`config.mk`:
```
export PLATFORM = ihp-sg13g2
export DESIGN_NAME = eyeriss_glb_multicast
export DESIGN_NICKNAME = d
export VERILOG_FILES = /design/src/rtl/eyeriss_glb_multicast.sv
export SDC_FILE = /design/constraint.sdc
export NUM_CORES = 1
export LEC_CHECK = 0
export BUFFER_PORTS_ARGS = -buffer_cell sg13g2_buf_4
export CAP_MARGIN = 10
export CORE_MARGIN = 24
export CORE_UTILIZATION = 40
export DETAILED_ROUTE_END_ITERATION = 12
export PLACE_DENSITY_LB_ADDON = 0.25
export SYNTH_ARGS = -nofsm -noshare
export SYNTH_HDL_FRONTEND = slang
export SYNTH_SLANG_ARGS = --single-unit
```
`constraint.sdc`:
```
create_clock -name CLK -period 3.3 [get_ports CLK]
set_input_delay 0.33 -clock CLK [delete_from_list [all_inputs] [get_ports CLK]]
set_output_delay 0.33 -clock CLK [all_outputs]
set_load 0.005 [all_outputs]
```
`src/rtl/eyeriss_glb_multicast.sv`:
```
// GLB-to-PE multicast feeder: buffers tagged GLB words and issues them on the
// shared PE bus with a one-hot type strobe, one job of cfg_words words per start.
module eyeriss_glb_multicast #(
    parameter int DEPTH = 4,
    parameter int CNT_W = 12
) (
    input  logic             CLK,
    input  logic             clr,
    input  logic             cfg_start,
    input  logic [CNT_W-1:0] cfg_words,
    input  logic             glb_valid,
    input  logic [15:0]      glb_data,
    input  logic [7:0]       glb_id,
    input  logic [1:0]       glb_type,
    output logic             glb_ready,
    input  logic             stall,
    output logic [15:0]      data_o,
    output logic [7:0]       id_o,
    output logic             getdata_fil,
    output logic             getdata_map,
    output logic             getdata_psum,
    output logic             busy,
    output logic             done,
    output logic [CNT_W-1:0] err_cnt
);

    localparam int AW = $clog2(DEPTH);
    localparam int EW = 26;

    typedef enum logic [1:0] {
        IDLE  = 2'd0,
        RUN   = 2'd1,
        DRAIN = 2'd2,
        FIN   = 2'd3
    } state_t;

    state_t           state_q, state_d;
    logic [CNT_W-1:0] acc_cnt_q, acc_cnt_d;
    logic [CNT_W-1:0] cfg_words_q, cfg_words_d;
    logic [CNT_W-1:0] err_cnt_q, err_cnt_d;
    logic [AW:0]      wr_ptr_q, rd_ptr_q;
    logic [EW-1:0]    mem_q [DEPTH];
    logic [15:0]      data_q;
    logic [7:0]       id_q;
    logic             fil_q, map_q, psum_q;

    logic             full_s, empty_s, ready_s, accept_s, push_s, pop_s;
    logic [CNT_W-1:0] acc_inc_s;
    logic [EW-1:0]    head_s;

    // FIFO flags, handshake qualifiers and the head entry.
    always_comb begin
        full_s    = (wr_ptr_q[AW] != rd_ptr_q[AW]) &&
                    (wr_ptr_q[AW-1:0] == rd_ptr_q[AW-1:0]);
        empty_s   = (wr_ptr_q == rd_ptr_q);
        ready_s   = (state_q == RUN) && !full_s && (acc_cnt_q < cfg_words_q);
        accept_s  = glb_valid && ready_s;
        push_s    = accept_s && (glb_type != 2'd3);
        pop_s     = !empty_s && !stall;
        acc_inc_s = acc_cnt_q + {{(CNT_W-1){1'b0}}, 1'b1};
        head_s    = mem_q[rd_ptr_q[AW-1:0]];
    end

    // Job sequencing and word/error counters; illegal words are consumed but counted as errors.
    always_comb begin
        state_d     = state_q;
        acc_cnt_d   = acc_cnt_q;
        cfg_words_d = cfg_words_q;
        err_cnt_d   = err_cnt_q;
        case (state_q)
            IDLE: begin
                if (cfg_start) begin
                    cfg_words_d = cfg_words;
                    if (cfg_words != {CNT_W{1'b0}}) begin
                        state_d   = RUN;
                        acc_cnt_d = {CNT_W{1'b0}};
                        err_cnt_d = {CNT_W{1'b0}};
                    end else begin
                        state_d = FIN;
                    end
                end else begin
                    state_d = IDLE;
                end
            end
            RUN: begin
                if (accept_s) begin
                    acc_cnt_d = acc_inc_s;
                    if (glb_type == 2'd3 && err_cnt_q != {CNT_W{1'b1}}) begin
                        err_cnt_d = err_cnt_q + {{(CNT_W-1){1'b0}}, 1'b1};
                    end else begin
                        err_cnt_d = err_cnt_q;
                    end
                    if (acc_inc_s == cfg_words_q) begin
                        state_d = DRAIN;
                    end else begin
                        state_d = RUN;
                    end
                end else begin
                    state_d = RUN;
                end
            end
            DRAIN: begin
                if (empty_s) begin
                    state_d = FIN;
                end else begin
                    state_d = DRAIN;
                end
            end
            FIN:     state_d = IDLE;
            default: state_d = IDLE;
        endcase
    end

    // Control state registers.
    always_ff @(posedge CLK or negedge clr) begin
        if (!clr) begin
            state_q     <= IDLE;
            acc_cnt_q   <= {CNT_W{1'b0}};
            cfg_words_q <= {CNT_W{1'b0}};
            err_cnt_q   <= {CNT_W{1'b0}};
        end else begin
            state_q     <= state_d;
            acc_cnt_q   <= acc_cnt_d;
            cfg_words_q <= cfg_words_d;
            err_cnt_q   <= err_cnt_d;
        end
    end

    // FIFO storage; contents need no reset since the pointers define validity.
    always_ff @(posedge CLK) begin
        if (push_s) begin
            mem_q[wr_ptr_q[AW-1:0]] <= {glb_type, glb_id, glb_data};
        end
    end

    // FIFO pointers with an extra wrap bit to tell full from empty.
    always_ff @(posedge CLK or negedge clr) begin
        if (!clr) begin
            wr_ptr_q <= {(AW+1){1'b0}};
            rd_ptr_q <= {(AW+1){1'b0}};
        end else begin
            if (push_s) begin
                wr_ptr_q <= wr_ptr_q + {{AW{1'b0}}, 1'b1};
            end
            if (pop_s) begin
                rd_ptr_q <= rd_ptr_q + {{AW{1'b0}}, 1'b1};
            end
        end
    end

    // Issue stage: a popped entry becomes one bus beat; data/id hold between beats.
    always_ff @(posedge CLK or negedge clr) begin
        if (!clr) begin
            data_q <= 16'h0000;
            id_q   <= 8'h00;
            fil_q  <= 1'b0;
            map_q  <= 1'b0;
            psum_q <= 1'b0;
        end else if (pop_s) begin
            data_q <= head_s[15:0];
            id_q   <= head_s[23:16];
            case (head_s[25:24])
                2'd0: begin fil_q <= 1'b1; map_q <= 1'b0; psum_q <= 1'b0; end
                2'd1: begin fil_q <= 1'b0; map_q <= 1'b1; psum_q <= 1'b0; end
                2'd2: begin fil_q <= 1'b0; map_q <= 1'b0; psum_q <= 1'b1; end
                default: begin fil_q <= 1'b0; map_q <= 1'b0; psum_q <= 1'b0; end
            endcase
        end else begin
            fil_q  <= 1'b0;
            map_q  <= 1'b0;
            psum_q <= 1'b0;
        end
    end

    assign glb_ready    = ready_s;
    assign data_o       = data_q;
    assign id_o         = id_q;
    assign getdata_fil  = fil_q;
    assign getdata_map  = map_q;
    assign getdata_psum = psum_q;
    assign busy         = (state_q != IDLE);
    assign done         = (state_q == FIN);
    assign err_cnt      = err_cnt_q;

endmodule

```
==> results of run 1 <==
metal layers:
layer / share of wire (%) / vias up / routed length [um] / track usage (%)
Metal1: - / 2878 / - / -
Metal2: 50 / 2465 / 13300 / 14.4
Metal3: 48 / 66 / 12800 / 10.7
Metal4: 1.3 / 0 / 335 / 0
Metal5: 0 / - / 0 / 0
logic make-up (layout without fill, tap and decap cells):
family	Yosys count	count (layout)	synth area share, %
AOI/OAI and AO/OA	72	72	4.52
other	1	104	0.0478
muxes	167	167	23.4
xor gates and xnor gates	17	17	1.63
buffers and inverters	71	222	5.10
and+or+nand+nor	145	145	8.87
DFF	175	175	56.5
where the power goes:
part / switching, mW / internal, mW
combinational: 0.215 / 0.430
clock: 0.686 / 1.45
sequential: 0.0319 / 2.90
cell type report:
cell class / instances / area share (%)
flip-flops and latches: 175 / 46.4
multi-input cells: 401 / 31.6
repair buffers: 133 / 8.59
clock buffers: 49 / 8.15
tie cells: 104 / 4.09
inverters: 25 / 0.737
clock inverters: 15 / 0.442
cell usage after synthesis (10+ instances only):
library cell and instances:
sg13g2_dfrbpq_1 175, sg13g2_mux2_1 141, sg13g2_nand3_1 34, sg13g2_o21ai_1 34, sg13g2_a21oi_1 26, sg13g2_mux4_1 26
sg13g2_nor2_1 26, sg13g2_inv_1 25, sg13g2_buf_1 20, sg13g2_nand2_1 17, sg13g2_nand2b_1 14, sg13g2_buf_8 12
sg13g2_xnor2_1 11, sg13g2_buf_2 10
final timing paths:
| kind | to | slack [ns] | depth (start not counted) |
|---|---|---|---|
| worst min-delay path | getdata_psum | 0.11 | 2 |
| max in group asynchronous | data_o[4] | 2.23 | 4 |
| min in group asynchronous | rd_ptr_q[2] | 0.18 | 1 |
| worst max-delay path | mem_q[0][9] | 1.15 | 9 |
| worst min register to register | wr_ptr_q[2] | 0.30 | 1 |
| worst max register to register | mem_q[0][9] | 1.15 | 9 |
sequential cells by signal, indices dropped and copies added (netlist names):
| signal | count |
|---|---|
| cfg_words_q | 12 |
| data_o | 16 |
| mem_q | 104 |
| getdata_map | 1 |
| id_o | 8 |
| state_q | 2 |
| getdata_fil | 1 |
| rd_ptr_q | 3 |
| acc_cnt_q | 12 |
| err_cnt | 12 |
| getdata_psum | 1 |
| wr_ptr_q | 3 |
worst max-delay path: stages (launching register included):
cell	delay [ns]
sg13g2_dfrbpq_1	0.31
sg13g2_xnor2_1	0.14
sg13g2_and3_1	0.13
sg13g2_nor3_2	0.14
sg13g2_and4_1	0.20
sg13g2_a21o_2	0.14
sg13g2_and4_1	0.29
sg13g2_buf_2	0.20
sg13g2_buf_1	0.26
sg13g2_mux2_1	0.22
==> results, run 1 <==
- The run finished, with violations left.
- The final reports fail on max-fanout violations.
- Using the TritonRoute via totals, the vias-per-cell ratio works out to 6.00.
- Entering global routing, the biggest net connects 17 pins.
- After routing, the total negative slack on setup checks comes to 0 ns.
- The post-placement worst setup slack is between 1 and 1.5 ns.
- The leakage power is around 1300 nW.
- The worst-case headroom to the max-slew limit is 78.1%.
- Clock-pin slew was measured on the worst setup and hold paths at around 0.03 ns.
- In this run the number of H-tree levels came out at 5.
- The HPWL after detailed placement is 19700 um.
- The global-route total usage across every layer is approximately 6.2%.
- The first global-routing pass estimated around 42000 um of wire.
- The number of top-level design ports is 85.
- The power after layout is about 5.7 mW.
- The TritonCTS clock tree is done.
- In the layout the commonest cells are sg13g2_dfrbpq_1 (175), sg13g2_mux2_1 (141), sg13g2_tiehi (104).
- Setup repair after global routing left no endpoint under its margin.
- The number of instances in the placed design is roughly 840.
- Dividing the detail-routed wire length by the instance count gives 29.3 um.
- The beginning of the worst register-to-register path is rd_ptr_q[1].
- The number of sinks handled by clock tree synthesis is approximately 180.
- The number of max-fanout violations in the final report was 1.
- The clock reaches the later pin of the worst-skew pair after 0.38 ns.
- STA classifies the critical path startpoint as a flip-flop.
- The count of cells in the finished layout, fillers not included, comes to 902.
- After global routing the overflow that remains totals 0.
- The total area inside the core boundary comes to between 30000 and 40000 um2.
- The core utilization of the finished layout is 50.3%.
- The total of hold buffers inserted after clock tree synthesis is 0.
- The quantity of gates resized following cts is 0.
- After synthesis the netlist holds a flip-flop and latch count of 175.
- The transition time at the pin with the least slew margin is 0.549 ns.
- The timing-limited maximum frequency is ~0.47 GHz.
- The startpoint of the lowest-slack hold path is stall.
- The number of antenna-violating nets in the routed design is 0.
- The average instance in the mapped netlist occupies approximately 23 um2.
- Of the available clock period, the critical path in the final layout requires roughly 65%.
- The number of buffers created by CTS is 49.
- Setup slack closes at 1.15 ns.
- The sequential cells in the finished layout cover a total of 8570 um2.
- The class of the tightest hold or removal check is input pin to flip-flop.
- VDD sags by at most 0.00321 V.
- The number of max-slew violations in the final report was 0.
- The starting utilization of the core area is about 41%.
- The number of rows in the core area is 50.
- The start point of the critical path is rd_ptr_q[1].
- Measured along the x axis, the die boundary spans 243 um.
- The vertical die dimension is 243 um.
- The number of input and output port buffers inserted is 84.
- The tightest hold margin is 0.107 ns.
- Summing every instance area after synthesis gives 15200 um2.
- After the first detailed-routing iteration, the DRC count stood at just over 200.
- The minimum clock period is roughly 2.1 ns.
- The number of antenna violations at the first check in global routing was 0.
- After synthesis, the cell types taking the most area are sg13g2_dfrbpq_1 (56%), sg13g2_mux2_1 (17%), sg13g2_mux4_1 (6.5%), sg13g2_nand3_1 (2.0%), sg13g2_o21ai_1 (2.0%).
- The number of vias after detailed routing is 5409.
- The power density relative to cell area is around 310 nW/um2.
- Setup violations remaining at the end of the flow were counted as 0.
- Data on the critical path is required at its endpoint by between 3 and 4 ns.
- Once placement finished, the instance area stood at between 15000 and 20000 um2.
- Leaving out fill and tap cells, the most frequent cell in the layout is sg13g2_dfrbpq_1.
- The cell taking the most area after synthesis is sg13g2_dfrbpq_1.
- Across the placement rows, the number of tap cells is 0.
- At the end of routability-driven placement, the weighted congestion stood at 0.525.
- The share of synthesized area occupied by flip-flops and latches is a little under three fifths.
- The kind of capture point of the worst setup path is a flip-flop.
- Data arrives at the worst endpoint at roughly 2.4 ns.
- The clock arrives with about 0.008 ns of skew.
- The longest clock path from root to sink contains 3 buffers.
- The number of fillers in the final layout is around 2000.
- The multi-input logic area is between 5000 and 6000 um2.
- Counting distinct cell types in the post-synthesis netlist gives 32.
- The floorplan step defined a die boundary enclosing between 50000 and 60000 um2.
- The share of the synthesized area in the top cell type is between 50% and 60%.
- After the last flow step, the layout net total stands at roughly 930.
- The number of violations of the max-capacitance limit is 0.
- The critical path in this run is classified as flip-flop to flip-flop.
- The final-report hold violation count was 0.
- After technology mapping, the gate count stands at around 650.
- After routing the design area is around 18000 um2.
- The via count of the first global-routing pass is around 6000.
- The first TritonRoute pass finished after 4 iterations.
- The predominant post-synthesis flop cell is sg13g2_dfrbpq_1.
- The post-synthesis to final-layout area growth is 21.6%.
- For this run, the number of Yosys warnings is 1.
- Wires add up to 26400 um.
- The maximum fanout along the worst path is 8.
- The antenna diode count is 0.
- In the final layout, the share of cells above drive strength 1 is 15.5%.
- In the routed design, unresolved DRC markers number 0.
- The number of buffers inserted by post-CTS setup repair is 0.
- The tree is rooted in a sg13g2_buf_8.
Power figures use the tool's default switching activity.
==> run 2, diff against run 1 <==
Clock period 3.3 ns to 1.9 ns, I/O delays scaled along.
==> results, run 2 (synthesized netlist as in run 1, its figures left out) <==
- The worst setup path is launched from a flip-flop.
- The critical path's most frequent cell is sg13g2_and4_1.
- STA classifies the critical path endpoint as a flip-flop.
- The number of fillers in the final layout was 1942 (-1.2%).
- The core utilization of the finished layout is 52.4% (+2.2 points).
- The die boundary width is 243 um (unchanged).
- In the layout the commonest cells are sg13g2_dfrbpq_1 (175), sg13g2_mux2_1 (141), sg13g2_tiehi (104).
- The transition time at the pin with the least slew margin came to 0.593 ns (+0.0441 ns).
- The number of max-fanout violations in the final report is 1 (unchanged).
- The final worst-path cycle share came to 91.2% (+26 points).
- The number of max-slew violations in the final report is 0 (unchanged).
- The total setup violations reported at the end of the flow was 0 (unchanged).
- The number of antenna-violating nets in the routed design is 0 (unchanged).
- The worst-case headroom to the max-slew limit came to 76.3% (-1.8 points).
- The leakage power is 1240 nW (-3.0%).
- The number of optimization iterations in the first detailed-route pass is 5 (+1).
- The global-route total usage across every layer came to 6.24% (+0.048 points).
- Leaving out fill and tap cells, the most frequent cell in the layout is sg13g2_dfrbpq_1.
- The TritonCTS clock tree is done.
- The post-detailed-routing wire length is 27000 um (+2.0%).
- The starting utilization of the core area was 41.3% (unchanged).
- The placeable core area is 36700 um2 (unchanged).
- The arrival time of data at the critical path endpoint is 1.99 ns (-0.41 ns).
- Setup repair after global routing left no endpoint under its margin.
- The timing-limited maximum frequency was 0.577 GHz (+24%).
- The number of input and output port buffers inserted is 84 (unchanged).
- The detailed-route wire length per cell came to 28.2 um (-3.8%).
- The flip-flop count of the largest register, all copies and words added is 104 (unchanged).
- The later-pin clock latency in the skew report came to 0.37 ns (about the same).
- The number of top-level design ports came to 85 (unchanged).
- The via count of the first global-routing pass was 6051 (+1.9%).
- The overall die area was 59000 um2 (unchanged).
- The number of rows in the core area was 50 (unchanged).
- The run finished, with violations left.
- The global-route wire length before repair is 42000 um (+1.3%).
- The vertical die dimension is 243 um (unchanged).
- The number of antenna violations at the first check in global routing came to 0 (unchanged).
- The post-placement worst setup slack is 0.133 ns (-1.01 ns).
- The setup slack of the critical path after layout was 0.168 ns (-0.987 ns).
- The final routed DRC violation total is 0 (unchanged).
- The class of the tightest hold or removal check is input pin to flip-flop.
- The deepest level of the CTS H-tree is 5 (unchanged).
- The largest individual stage delay along the critical path comes from the cell sg13g2_and4_1.
- The number of sinks handled by clock tree synthesis is 175 (unchanged).
- The largest net degree at the start of global routing was 17 (unchanged).
- The worst supply voltage drop on vdd is 0.00433 V (+35%).
- The number of vias after detailed routing was 5496 (+1.6%).
- The final reports fail on max-fanout violations.
- By startpoint and endpoint, the worst setup path is classified as flip-flop to flip-flop.
- The register clock-pin slew on the reported worst setup and hold paths was 0.03 ns (about the same).
- The fraction of final layout cells with drive strength greater than 1 came to 16.2% (+0.69 points).
- The net total in the final layout came to 986 (+5.8%).
- The worst clock skew on the final layout was 0.00644 ns (-0.00169 ns).
- The detail-routed via count per cell was 5.75 (-4.1%).
- The total negative slack was 0 ns (unchanged).
- The maximum fanout along the worst path is 8 (unchanged).
- The final-report hold violation count was 0 (unchanged).
- The power density relative to cell area was 519 nW/um2 (+68%).
- The post-synthesis to final-layout area growth is 26.9%.
- The clock tree root buffer cell is sg13g2_buf_8.
- The tap cell count was 0 (unchanged).
- The remaining global-route overflow was 0 (unchanged).
- The routability-driven placement congestion ratio is 0.524 (-0.21%).
- The antenna diode count came to 0 (unchanged).
- The number of buffers created by CTS is 49 (unchanged).
- The number of violations of the max-capacitance limit is 0 (unchanged).
- The minimum clock period is 1.73 ns (-0.413 ns).
- The data required time of the worst path came to 2.15 ns (-1.40 ns).
- The number of DRC markers after the initial detailed-route iteration was 262 (+29%).
- The signal on the critical path passes through buf_1 > and4_1 > and4_1 > nand2b_1 > nand4_1 > nor4_1 > and4_1 > or2_1.
- The delay of the slowest cell on the worst path is 0.30 ns (about the same).
- The post-detailed-placement half-perimeter wirelength is 19800 um (+0.68%).
- The number of buffers between clock root and the deepest sink is 3 (unchanged).
==> run 2: cell types whose count changed in the layout (fill, tap and decap cells not counted) <==
cell                  previous run  this run
sg13g2_dlygate4sd3_1             0        34
sg13g2_buf_2                     2        12
sg13g2_buf_8                    33        38
sg13g2_buf_1                    46        51
==> run 2: routing by layer <==
metal / vias to the layer above / GRT usage [%] / routed length [um]
Metal5: - / 0 / 0
Metal4: 0 / 0 / 176
Metal3: 47 / 10.6 / 12700
Metal2: 2458 / 14.7 / 14100
Metal1: 2991 / - / -
==> run 2: metrics by stage <==
stage	hold slack (ns)	total power, mW	instances	cell area [um2]
4_1_cts	0.000338	10.0	940	19000
3_3_place_gp	0.284	6.29	858	17100
2_1_floorplan	0.249	6.03	751	15900
3_5_place_dp	0.285	6.29	858	17100
6_report	0.0305	10.0	956	19300
5_1_grt	0.00159	10.3	956	19300
==> run 2: path summary, 6_finish.rpt <==
path                              start  slack (ns)            to  cells past startpoint
setup / recovery           acc_cnt_q[0]        0.17    state_q[1]                      8
hold / removal              glb_type[1]        0.03  mem_q[3][25]                      2
setup reg to reg           acc_cnt_q[0]        0.17    state_q[1]                      8
hold reg to reg             rd_ptr_q[2]        0.29   rd_ptr_q[2]                      1
max in group asynchronous           clr        1.35   rd_ptr_q[2]                      3
min in group asynchronous           clr        0.04       id_o[0]                      1
==> run 2: critical path: cells and delay by family, from the launching register on <==
| kind | cells | cell delay (ns) |
|---|---|---|
| buffers and inverters | 1 | 0.12 |
| and+or+nand+nor | 7 | 1.32 |
| DFF | 1 | 0.18 |
==> run 2: power by group <==
group / switching (mW) / internal (mW) / total [mW]
sequential: 0.0261 / 5.03 / 5.06
clock: 1.21 / 2.52 / 3.73
combinational: 0.426 / 0.794 / 1.22
==> run 2: final cells by class <==
cell class / instances / area (um2) / area share [%]
Sequential cell: 175 / 8570 / 44.5
Multi-Input combinational cell: 401 / 5830 / 30.3
Timing Repair Buffer: 187 / 2390 / 12.4
Clock buffer: 49 / 1500 / 7.81
Tie cell: 104 / 755 / 3.92
Inverter: 25 / 136 / 0.706
Clock inverter: 15 / 81.6 / 0.424
==> run 2: timing repair <==
action | in CTS | in global routing
setup buffers | 0 | 0
hold buffers | 18 | 16
hold endpoints to repair | 21 | 36
endpoints found under the setup margin | 0 | 1
resized for setup | 0 | 1
==> run 3, diff against run 2 <==
Clock period 1.9 ns to 1.7 ns, I/O delays scaled along.
==> results, run 3 (synthesized netlist as in run 1, its figures left out) <==
- The total negative slack is 0 ns (unchanged).
- The flow ran to the end, but the final reports show violations.
- The final-report hold violation count was 0 (unchanged).
- The share of total power consumed by net switching is 16.4% (-0.13 points).
- The largest net degree at the start of global routing came to 17 (unchanged).
- The overall die area came to 59000 um2 (unchanged).
- The total setup violations reported at the end of the flow is 0 (unchanged).
- The number of rows in the core area was 50 (unchanged).
- The number of antenna violations at the first check in global routing is 0 (unchanged).
- The post-detailed-placement half-perimeter wirelength came to 20100 um (+1.4%).
- The detailed-route wire length per cell is 27.6 um (-2.3%).
- The switching power is 1.84 mW (+11%).
- The kind of capture point of the worst setup path is an output pin.
- The class of the most critical setup path is flip-flop to output pin.
- The number of violations of the max-capacitance limit came to 0 (unchanged).
- The number of sinks handled by clock tree synthesis was 175 (unchanged).
- The number of optimization iterations in the first detailed-route pass is 4 (-1).
- The layer with the highest usage after global routing is Metal2.
- The number of max-slew violations in the final report was 0 (unchanged).
- The power density relative to cell area is 568 nW/um2 (+9.3%).
- The clock tree root buffer cell is sg13g2_buf_8.
- The number of max-fanout violations in the final report is 1 (unchanged).
- The TritonCTS clock tree is done.
- Following the worst setup path forward leads to its endpoint at glb_ready.
- The power share of the clock group came to 37.2% (about the same).
- The final worst-path cycle share is 94.5%.
- The maximum fanout along the worst path was 2 (-6).
- The register clock-pin slew on the reported worst setup and hold paths is 0.03 ns (about the same).
- The share of total power in sequential cells is 50.5% (about the same).
- The number of buffers between clock root and the deepest sink is 3 (unchanged).
- The number of antenna-violating nets in the routed design is 0 (unchanged).
- The Metal4 capacity usage during global routing is 0% (unchanged).
- The worst supply voltage drop on vdd is 0.00902 V (+110%).
- The placeable core area is 36700 um2 (unchanged).
- The global-route wire length before repair is 42600 um (+1.3%).
- The worst clock skew on the final layout was 0.0149 ns (+0.00846 ns).
- The starting utilization of the core area was 41.3% (unchanged).
- The later-pin clock latency in the skew report was 0.38 ns (about the same).
- The portion of total power attributed to combinational logic was 12.3% (about the same).
- The minimum setup slack among reg-to-reg paths is 0.10 ns (-0.07 ns).
- The flip-flop count of the largest register, all copies and words added came to 104 (unchanged).
- The timing-limited maximum frequency is between 0.6 and 0.7 GHz.
- The beginning of the worst register-to-register path is cfg_words_q[9].
- The leakage power came to 1220 nW (-1.9%).
- The arrival time of data at the critical path endpoint is 1.44 ns (-0.55 ns).
- The worst-case headroom to the max-slew limit is 82.9% (+6.5 points).
- The number of cell instances on the worst register-to-register path is 9 (+1).
- The net total in the final layout is 1021 (+3.5%).
- The minimum clock period is roughly 1.6 ns.
- The endpoint identified for the worst register-to-register timing path is mem_q[0][0].
- The tap cell count is 0 (unchanged).
- The transition time at the pin with the least slew margin is 0.429 ns (-0.164 ns).
- In the layout the commonest cells are sg13g2_dfrbpq_1 (173), sg13g2_mux2_1 (141), sg13g2_tiehi (104).
- The die boundary width is 243 um (unchanged).
- The number of buffers created by CTS is 49 (unchanged).
- The deepest level of the CTS H-tree was 5 (unchanged).
- The final reports fail on max-fanout violations.
- The global routing usage on Metal3 is 10.6% (-0.082 points).
- The via count of the first global-routing pass is 6140 (+1.5%).
- The number of fillers in the final layout came to 1935 (-0.36%).
- The final routed DRC violation total is 0 (unchanged).
- Setup repair after global routing could not meet its margin everywhere.
- In this run the worst hold path is classified as input pin to flip-flop.
- The post-detailed-routing wire length is 27300 um (+1.3%).
- The number of DRC markers after the initial detailed-route iteration came to 215 (-18%).
- The post-placement worst setup slack was -0.0274 ns (-0.160 ns).
- The antenna diode count is 0 (unchanged).
- The global-route total usage across every layer came to 6.30% (+0.057 points).
- The routability-driven placement congestion ratio was 0.524 (about the same).
- The setup slack of the critical path after layout is 0.0934 ns (-0.0746 ns).
- The core utilization of the finished layout is 53.6% (+1.2 points).
- The data required time of the worst path came to 1.53 ns (-0.62 ns).
- The most common library cell in the layout ignoring fill and taps is sg13g2_dfrbpq_1.
- The remaining global-route overflow is 0 (unchanged).
- The Metal2 usage came to 15.1% (+0.36 points).
- The number of vias after detailed routing is 5627 (+2.4%).
- The launching element type of the critical path is a flip-flop.
- The fraction of final layout cells with drive strength greater than 1 is 17.3% (+1.0 points).
- The number of input and output port buffers inserted is 84 (unchanged).
- The tightest hold margin is 0.218 ns (+0.188 ns).
- The internal power consumption came to 9.34 mW (+12%).
- The number of top-level design ports is 85 (unchanged).
- The vertical die dimension is 243 um (unchanged).
- The most critical setup path has its startpoint at acc_cnt_q[0].
- The detail-routed via count per cell is 5.68 (-1.2%).
- Relative to the synthesized area, the layout overhead comes to 29.7%.
==> run 3: changes by cell type in the layout (fill, tap and decap cells not counted), sizes merged <==
cell	delta
buf	+28
dlygate4sd3	+7
==> run 3: how the worst min path moves through the flow <==
| stage | cells past startpoint | start | end | slack (ns) |
|---|---|---|---|---|
| 2_1_floorplan | 1 | stall | getdata_psum | 0.23 |
| 3_3_place_gp | 1 | wr_ptr_q[2] | wr_ptr_q[2] | 0.28 |
| 3_5_place_dp | 1 | wr_ptr_q[2] | wr_ptr_q[2] | 0.28 |
| 4_1_cts | 5 | glb_valid | wr_ptr_q[0] | 0.21 |
| 5_1_grt | 5 | glb_valid | wr_ptr_q[1] | 0.24 |
| 6_report | 5 | glb_valid | wr_ptr_q[0] | 0.22 |
==> run 3: metal layers <==
| layer | wire [um] | vias to the layer above |
|---|---|---|
| Metal3 | 12600 | 49 |
| Metal1 | - | 3054 |
| Metal5 | 3 | - |
| Metal4 | 242 | 2 |
| Metal2 | 14500 | 2522 |
==> run 3: layout make-up <==
class                           count  area, um2  share of cell area (%)
Clock inverter                     15       81.6                   0.415
Clock buffer                       49       1500                    7.64
Sequential cell                   175       8580                    43.6
Multi-Input combinational cell    401       5850                    29.7
Timing Repair Buffer              222       2790                    14.2
Tie cell                          104        755                    3.83
Inverter                           25        136                   0.691
==> run 3: timing repair <==
action,4_1_cts,5_1_grt
setup buffers,3,5
endpoints found under the hold margin,119,0
endpoints found under the setup margin,16,76
hold buffers,41,0
pin swaps,3,9
gates resized for setup,1,12
==> run 3: power groups by stage <==
stage / Combinational [mW] / Clock [mW] / Sequential [mW]
5_1_grt: 1.45 / 4.40 / 5.65
3_3_place_gp: 1.31 / 0 / 5.70
4_1_cts: 1.38 / 4.21 / 5.65
6_report: 1.37 / 4.16 / 5.65
3_5_place_dp: 1.32 / 0 / 5.70
2_1_floorplan: 1.04 / 0 / 5.69
==> run 3: through the flow <==
stage	instances	instance area, um2	total power, mW
2_1_floorplan	751	15900	6.74
3_3_place_gp	878	17300	7.01
3_5_place_dp	878	17300	7.02
4_1_cts	986	19600	11.2
5_1_grt	991	19700	11.5
6_report	991	19700	11.2
==> run 3: worst max-delay path, stage by stage (launching register included) <==
cell and delay [ns]:
sg13g2_dfrbpq_1 0.17, sg13g2_nand2b_1 0.10, sg13g2_o21ai_1 0.10, sg13g2_a21oi_1 0.08
sg13g2_o21ai_1 0.17, sg13g2_buf_1 0.13, sg13g2_and4_1 0.14, sg13g2_or2_1 0.10
sg13g2_buf_8 0.08
